<file path="config.mk">
export PLATFORM = asap7
export DESIGN_NAME = booth_divider_datapath_flat
export DESIGN_NICKNAME = d
export VERILOG_FILES = /design/src/rtl/booth_divider_datapath_if.sv /design/src/rtl/booth_divider_datapath.sv /design/src/flat_wrapper.sv
export SDC_FILE = /design/constraint.sdc
export NUM_CORES = 1
export LEC_CHECK = 0
export CORE_ASPECT_RATIO = 0.8
export CORE_UTILIZATION = 65
export CORNER = TC
export DETAILED_ROUTE_END_ITERATION = 6
export DONT_BUFFER_PORTS = 1
export GPL_TIMING_DRIVEN = 0
export PLACE_DENSITY_LB_ADDON = 0.05
export SYNTH_ARGS = -nofsm -noshare
export SYNTH_HDL_FRONTEND = slang
export SYNTH_SLANG_ARGS = --single-unit
</file>
<file path="constraint.sdc">
# times in ps, capacitances in fF
create_clock -name clk -period 630 [get_ports clk]
set_input_delay 31.5 -clock clk [delete_from_list [all_inputs] [get_ports clk]]
set_output_delay 31.5 -clock clk [all_outputs]
set_load 1 [all_outputs]
</file>
<file path="src/rtl/booth_divider_datapath_if.sv">
// ============================================================================
// Module  : booth_divider_datapath_if
// Purpose : Request/result bundle between a requester and the iterative divider.
// Rev     : 1.0  initial release
// ============================================================================
`default_nettype none

interface booth_divider_datapath_if #(
  parameter int WIDTH = 4
);
  logic             start;
  logic [WIDTH-1:0] dividend;
  logic [WIDTH-1:0] divisor;
  logic             busy;
  logic             done;
  logic [WIDTH-1:0] quotient;
  logic [WIDTH-1:0] remainder;
  logic             div_by_zero;

  modport master (
    output start, dividend, divisor,
    input  busy, done, quotient, remainder, div_by_zero
  );

  modport slave (
    input  start, dividend, divisor,
    output busy, done, quotient, remainder, div_by_zero
  );
endinterface

`default_nettype wire

</file>
<file path="src/rtl/booth_divider_datapath.sv">
// ============================================================================
// Module  : booth_divider_datapath
// Purpose : Iterative restoring divider, one quotient bit per clock, WIDTH+2
//           cycle latency. Define SIGNED_DIV_EN for two's-complement operands.
// Rev     : 1.0  initial release
// ============================================================================
`default_nettype none

module booth_divider_datapath #(
  parameter int WIDTH = 4
) (
  input  wire logic               clk,
  input  wire logic               rst,
  booth_divider_datapath_if.slave bus
);

  localparam int                c_CW   = $clog2(WIDTH);
  localparam logic [c_CW-1:0]   c_LAST = c_CW'(WIDTH - 1);
  localparam logic [c_CW-1:0]   c_INC  = c_CW'(1);

  localparam logic [1:0] c_IDLE = 2'd0;
  localparam logic [1:0] c_CALC = 2'd1;
  localparam logic [1:0] c_FIX  = 2'd2;
  localparam logic [1:0] c_DONE = 2'd3;

  logic [1:0]       r_state;
  logic [WIDTH-1:0] r_rem;
  logic [WIDTH-1:0] r_quo;
  logic [WIDTH-1:0] r_div;
  logic [WIDTH-1:0] r_dividend;
  logic [c_CW-1:0]  r_iter;
  logic             r_dbz;

  logic             r_busy;
  logic             r_done;
  logic [WIDTH-1:0] r_q_out;
  logic [WIDTH-1:0] r_r_out;
  logic             r_dbz_out;

  logic [WIDTH-1:0] w_mag_a;
  logic [WIDTH-1:0] w_mag_b;
  logic [WIDTH:0]   w_shift;
  logic [WIDTH:0]   w_trial;
  logic             w_ge;
  logic [WIDTH-1:0] w_q_fix;
  logic [WIDTH-1:0] w_r_fix;
  logic             w_div_zero;

  assign w_div_zero = (bus.divisor == '0);

`ifdef SIGNED_DIV_EN
  logic r_neg_q;
  logic r_neg_r;

  // Magnitudes as unsigned WIDTH-bit values; the most-negative code maps to itself.
  assign w_mag_a = bus.dividend[WIDTH-1] ? -bus.dividend : bus.dividend;
  assign w_mag_b = bus.divisor[WIDTH-1]  ? -bus.divisor  : bus.divisor;
  assign w_q_fix = r_neg_q ? -r_quo : r_quo;
  assign w_r_fix = r_neg_r ? -r_rem : r_rem;
`else
  assign w_mag_a = bus.dividend;
  assign w_mag_b = bus.divisor;
  assign w_q_fix = r_quo;
  assign w_r_fix = r_rem;
`endif

  // Partial remainder is always below the divisor, so WIDTH+1 bits hold the trial sign.
  assign w_shift = {r_rem, r_quo[WIDTH-1]};
  assign w_trial = w_shift - {1'b0, r_div};
  assign w_ge    = ~w_trial[WIDTH];

  always_ff @(posedge clk or posedge rst) begin
    if (rst) begin
      r_state    <= c_IDLE;
      r_rem      <= '0;
      r_quo      <= '0;
      r_div      <= '0;
      r_dividend <= '0;
      r_iter     <= '0;
      r_dbz      <= 1'b0;
      r_busy     <= 1'b0;
      r_done     <= 1'b0;
      r_q_out    <= '0;
      r_r_out    <= '0;
      r_dbz_out  <= 1'b0;
`ifdef SIGNED_DIV_EN
      r_neg_q    <= 1'b0;
      r_neg_r    <= 1'b0;
`endif
    end else begin
      case (r_state)
        c_IDLE: begin
          if (bus.start) begin
            r_quo      <= w_mag_a;
            r_div      <= w_mag_b;
            r_dividend <= bus.dividend;
            r_rem      <= '0;
            r_iter     <= '0;
            r_dbz      <= w_div_zero;
            r_busy     <= 1'b1;
            r_dbz_out  <= 1'b0;
`ifdef SIGNED_DIV_EN
            r_neg_q    <= bus.dividend[WIDTH-1] ^ bus.divisor[WIDTH-1];
            r_neg_r    <= bus.dividend[WIDTH-1];
`endif
            r_state    <= w_div_zero ? c_FIX : c_CALC;
          end
        end
        c_CALC: begin
          r_rem  <= w_ge ? w_trial[WIDTH-1:0] : w_shift[WIDTH-1:0];
          r_quo  <= {r_quo[WIDTH-2:0], w_ge};
          r_iter <= r_iter + c_INC;
          if (r_iter == c_LAST) begin
            r_state <= c_FIX;
          end
        end
        c_FIX: begin
          if (r_dbz) begin
            r_q_out   <= '1;
            r_r_out   <= r_dividend;
            r_dbz_out <= 1'b1;
          end else begin
            r_q_out   <= w_q_fix;
            r_r_out   <= w_r_fix;
            r_dbz_out <= 1'b0;
          end
          r_done  <= 1'b1;
          r_busy  <= 1'b0;
          r_state <= c_DONE;
        end
        c_DONE: begin
          r_done  <= 1'b0;
          r_state <= c_IDLE;
        end
        default: begin
          r_state <= c_IDLE;
        end
      endcase
    end
  end

  assign bus.busy        = r_busy;
  assign bus.done        = r_done;
  assign bus.quotient    = r_q_out;
  assign bus.remainder   = r_r_out;
  assign bus.div_by_zero = r_dbz_out;

endmodule

`default_nettype wire

</file>
<file path="src/flat_wrapper.sv">
// flat-port wrapper written by rule: the top's interface ports become plain ports
module booth_divider_datapath_flat 
#(
  parameter int WIDTH = 4
)
  (clk, rst, bus_start, bus_dividend, bus_divisor, bus_busy, bus_done, bus_quotient, bus_remainder, bus_div_by_zero);
  booth_divider_datapath_if #(.WIDTH(WIDTH)) bus_i ();
  input  wire logic clk;
  input  wire logic rst;
  input wire logic [$bits(bus_i.start)-1:0] bus_start;
  input wire logic [$bits(bus_i.dividend)-1:0] bus_dividend;
  input wire logic [$bits(bus_i.divisor)-1:0] bus_divisor;
  output wire logic [$bits(bus_i.busy)-1:0] bus_busy;
  output wire logic [$bits(bus_i.done)-1:0] bus_done;
  output wire logic [$bits(bus_i.quotient)-1:0] bus_quotient;
  output wire logic [$bits(bus_i.remainder)-1:0] bus_remainder;
  output wire logic [$bits(bus_i.div_by_zero)-1:0] bus_div_by_zero;
  assign bus_i.start = bus_start;
  assign bus_i.dividend = bus_dividend;
  assign bus_i.divisor = bus_divisor;
  assign bus_busy = bus_i.busy;
  assign bus_done = bus_i.done;
  assign bus_quotient = bus_i.quotient;
  assign bus_remainder = bus_i.remainder;
  assign bus_div_by_zero = bus_i.div_by_zero;
  booth_divider_datapath #(.WIDTH(WIDTH)) u_core (.clk(clk), .rst(rst), .bus(bus_i));
endmodule
</file>
==> metrics.json <==
{
  "global_routing": {
    "grt_max_degree": 33,
    "wire_length_of_the_first_global_routing_pass_um": 741,
    "grt_remaining_overflow": 0,
    "vias_in_the_first_global_route": 1593,
    "gr-usage-all-layers_pct": 8.783
  },
  "final_layout": {
    "area_growth_pct": 18.42,
    "utilization_pct": 79.21,
    "layout-drive-gt1-share_pct": 29.96,
    "finish.net_count": 239,
    "insertedDiodeCount": 0,
    "fin_area_um2": 29.34
  },
  "timing": {
    "max_clock_freq_mhz": 3117,
    "min_period_ps": 320.8,
    "normalized_max_slew_margin_pct": 17.65,
    "tightestPinTransition_ps": 263.5,
    "final_min_period_over_clock_period_pct": 50.92,
    "unrepaired_setup_endpoints_after_global_routing": "no",
    "setup_tns_final_ps": 0,
    "hold_violations": 0,
    "worst_clock_skew_ps": 5.221,
    "post-route-worst-setup-slack_ps": 309.2,
    "final_max_slew_viol_count": 0,
    "setup_viol": 0
  },
  "logic_synthesis": {
    "synthTopCellsByArea": "DFFASRHQNx1_ASAP7_75t_R 49%, AO21x1_ASAP7_75t_R 6.7%, OA21x2_ASAP7_75t_R 6.2%",
    "synthDominantCellAreaShare_pct": 48.97,
    "yosys_most_used_dff": "DFFASRHQNx1_ASAP7_75t_R",
    "cell_taking_the_most_area_after_synthesis": "DFFASRHQNx1_ASAP7_75t_R",
    "synth.cell_area_um2": 24.77,
    "number_of_cells_produced_by_synthesis": 170,
    "synth_most_common_cell": "DFFASRHQNx1_ASAP7_75t_R",
    "synth_top_cells_by_count": "32 x DFFASRHQNx1_ASAP7_75t_R, 25 x INVx1_ASAP7_75t_R, 19 x AO21x1_ASAP7_75t_R",
    "yosysWarnings": 1,
    "synth.yosys.seq_area_share_pct": 48.97,
    "async_flop_share_pct": 100.0,
    "postSynthAreaPerCell_um2": 0.1457,
    "ys_ff_latch": 32,
    "synth.distinct_cells": 31
  },
  "routing": {
    "vias_per_cell": 6.348,
    "detail-route-antenna-nets": 0,
    "violation_count_after_the_first_detailed_route_iteration": 35,
    "count_of_vias_placed_by_the_detailed_router": 1695,
    "drt-wirelength-per-cell_um": 1.670,
    "number_of_detailed_route_iterations_in_the_first_pass": 3,
    "postRouteWirelength_um": 446,
    "drcViolationCount": 0
  },
  "clocking": {
    "clk-insertion-delay-late_ps": 52,
    "clk_path_buf_depth": 2,
    "post_cts_sizing": 0,
    "numClockSinks": 32,
    "cts_max_level": 2,
    "post-cts-setup-buffer-count": 0,
    "cts_buffers": 5,
    "clk_transition_reported_paths_ps": 30,
    "hold_buffers": 17,
    "clk_root_buffer_cell": "BUFx2_ASAP7_75t_R",
    "tritoncts": "done"
  },
  "setup_path": {
    "crit_fanout": 3,
    "worst_setup_path_endpoint": "u_core.r_rem[3]",
    "critical_path.startpoint_type": "flop",
    "worst_setup_path_end_kind": "flop",
    "worstPathArrival_ps": 357,
    "worst-endpoint-required_ps": 667,
    "setup.worst_path.start": "u_core.r_div[0]",
    "timing.rr.end": "u_core.r_rem[3]",
    "crit_type": "flop to flop",
    "r2r-start": "u_core.r_div[0]",
    "reg2regPathDepth": 9,
    "reg2reg_setup_slack_ps": 309
  },
  "power_and_ir_drop": {
    "power_frac_seq_pct": 34.5,
    "power_density_nw_per_um2": 12340,
    "share_of_total_power_consumed_by_net_switching_pct": 39.47,
    "clock_power_share_pct": 10.4,
    "cell_internal_pwr_uw": 219.1,
    "power.switching_uw": 142.9,
    "power.combinational.fraction_pct": 55.0,
    "power.ir.vdd_worst_mv": 4.039,
    "leakagePower_nw": 18.55
  },
  "place": {
    "place_congestion": 0.5175,
    "placed_area_um2": 27.29,
    "portBuffers": 0,
    "worst_setup_slack_before_clock_tree_synthesis_ps": 316.1,
    "post_detailed_placement_half_perimeter_wirelength_um": 336.2
  },
  "floorplanning": {
    "ioPinCount": 22,
    "initial_utilization_pct": 66.89,
    "die_height_um": 7.521,
    "coreArea_um2": 37.03,
    "die_area_um2": 66.94,
    "rows": 20,
    "chipWidth_um": 8.901
  },
  "job": {
    "count_of_max_cap_constraint_violations": 0
  },
  "status": {
    "run_status": "completed"
  },
  "worst_hold_path": {
    "min_path_type": "input port to flop"
  }
}
worst min-delay path by stage:
stage,start,to,cells past startpoint
after floorplan,bus_divisor[0],u_core.r_div[0],1
after global placement,bus_divisor[0],u_core.r_div[0],1
after detailed placement,bus_dividend[2],u_core.r_dividend[2],1
after CTS,bus_start,u_core.r_state[1],3
after global routing,bus_start,u_core.r_state[1],3
final,bus_start,u_core.r_state[1],3
cells by family (layout without fill, tap and decap cells):
group / Yosys count / count (layout) / synth area share [%]
flops: 32 / 32 / 48.97
xor+xnor: 1 / 1 / 0.6474
buf+inv: 37 / 63 / 8.593
fa+ha+maj: 2 / 2 / 1.648
compound gates: 59 / 59 / 25.78
other cells: 1 / 32 / 0.1766
simple gates: 38 / 38 / 14.18
routing by layer:
metal	GRT usage (%)	part of all wire, %	routed length, um
M3	18.66	53	238
M6	0	0	0
M2	18.86	34	152
M5	2.188	2.5	11
M4	3.364	9.6	43
M7	0	0	0
registers in the layout (all words and copies together), names as in the netlist:
| register | flops |
|---|---|
| u_core.bus.done | 1 |
| u_core.r_rem | 4 |
| u_core.bus.remainder | 4 |
| u_core.r_dbz | 1 |
| u_core.r_div | 4 |
| u_core.bus.busy | 1 |
| u_core.bus.div_by_zero | 1 |
| u_core.r_dividend | 4 |
| u_core.bus.quotient | 4 |
| u_core.r_quo | 4 |
| u_core.r_iter | 2 |
| u_core.r_state | 2 |
area by class of cell:
| type | instances | area [um^2] |
|---|---|---|
| sequential | 32 | 12.13 |
| multi-input combinational | 100 | 10.47 |
| fill | 196 | 7.698 |
| tie | 32 | 1.400 |
| inverter | 29 | 1.356 |
| timing repair buffer | 18 | 1.312 |
| tap | 40 | 1.166 |
| buffer | 8 | 0.7727 |
| clock buffer | 6 | 0.5686 |
| clock inverter | 2 | 0.1604 |
worst max-delay path, stage by stage, from the launching register on:
cell and delay, ps:
DFFASRHQNx1_ASAP7_75t_R 66, INVx1_ASAP7_75t_R 21, NAND2x1_ASAP7_75t_R 15, FAx1_ASAP7_75t_R 52, INVx4_ASAP7_75t_R 19, FAx1_ASAP7_75t_R 28
XNOR2x2_ASAP7_75t_R 42, OR3x1_ASAP7_75t_R 32, OAI21x1_ASAP7_75t_R 9, OR3x2_ASAP7_75t_R 20
power by group through the flow:
stage                     clock (mW)  combinational, mW  sequential [mW]
after floorplan                    0              0.171            0.124
after global placement             0              0.183            0.126
after detailed placement           0              0.188            0.127
after CTS                     0.0377              0.198            0.125
after global routing          0.0396              0.208            0.127
final                         0.0378              0.199            0.125
through the flow:
stage | power [mW] | hold WS, ps | cells
6_report | 0.3620 | 3.020 | 267
5_1_grt | 0.3747 | 0.6484 | 267
4_1_cts | 0.3607 | 2.508 | 266
3_5_place_dp | 0.3146 | 42.43 | 241
3_3_place_gp | 0.3096 | 42.31 | 241
2_1_floorplan | 0.2950 | 42.17 | 201
placed cells by master (no fill, tap or decap), types with 4 or more instances in the layout:
cell | Yosys | routed
AO32x1_ASAP7_75t_R | 4 | 4
NAND2x1_ASAP7_75t_R | 17 | 17
OA211x2_ASAP7_75t_R | 7 | 7
BUFx2_ASAP7_75t_R | 3 | 26
INVx1_ASAP7_75t_R | 25 | 25
AO21x1_ASAP7_75t_R | 19 | 19
OA21x2_ASAP7_75t_R | 15 | 15
AOI21x1_ASAP7_75t_R | 4 | 4
TIEHIx1_ASAP7_75t_R | 1 | 32
AND3x1_ASAP7_75t_R | 5 | 5
DFFASRHQNx1_ASAP7_75t_R | 32 | 32
Note: power is estimated with default switching activity, not from simulation.
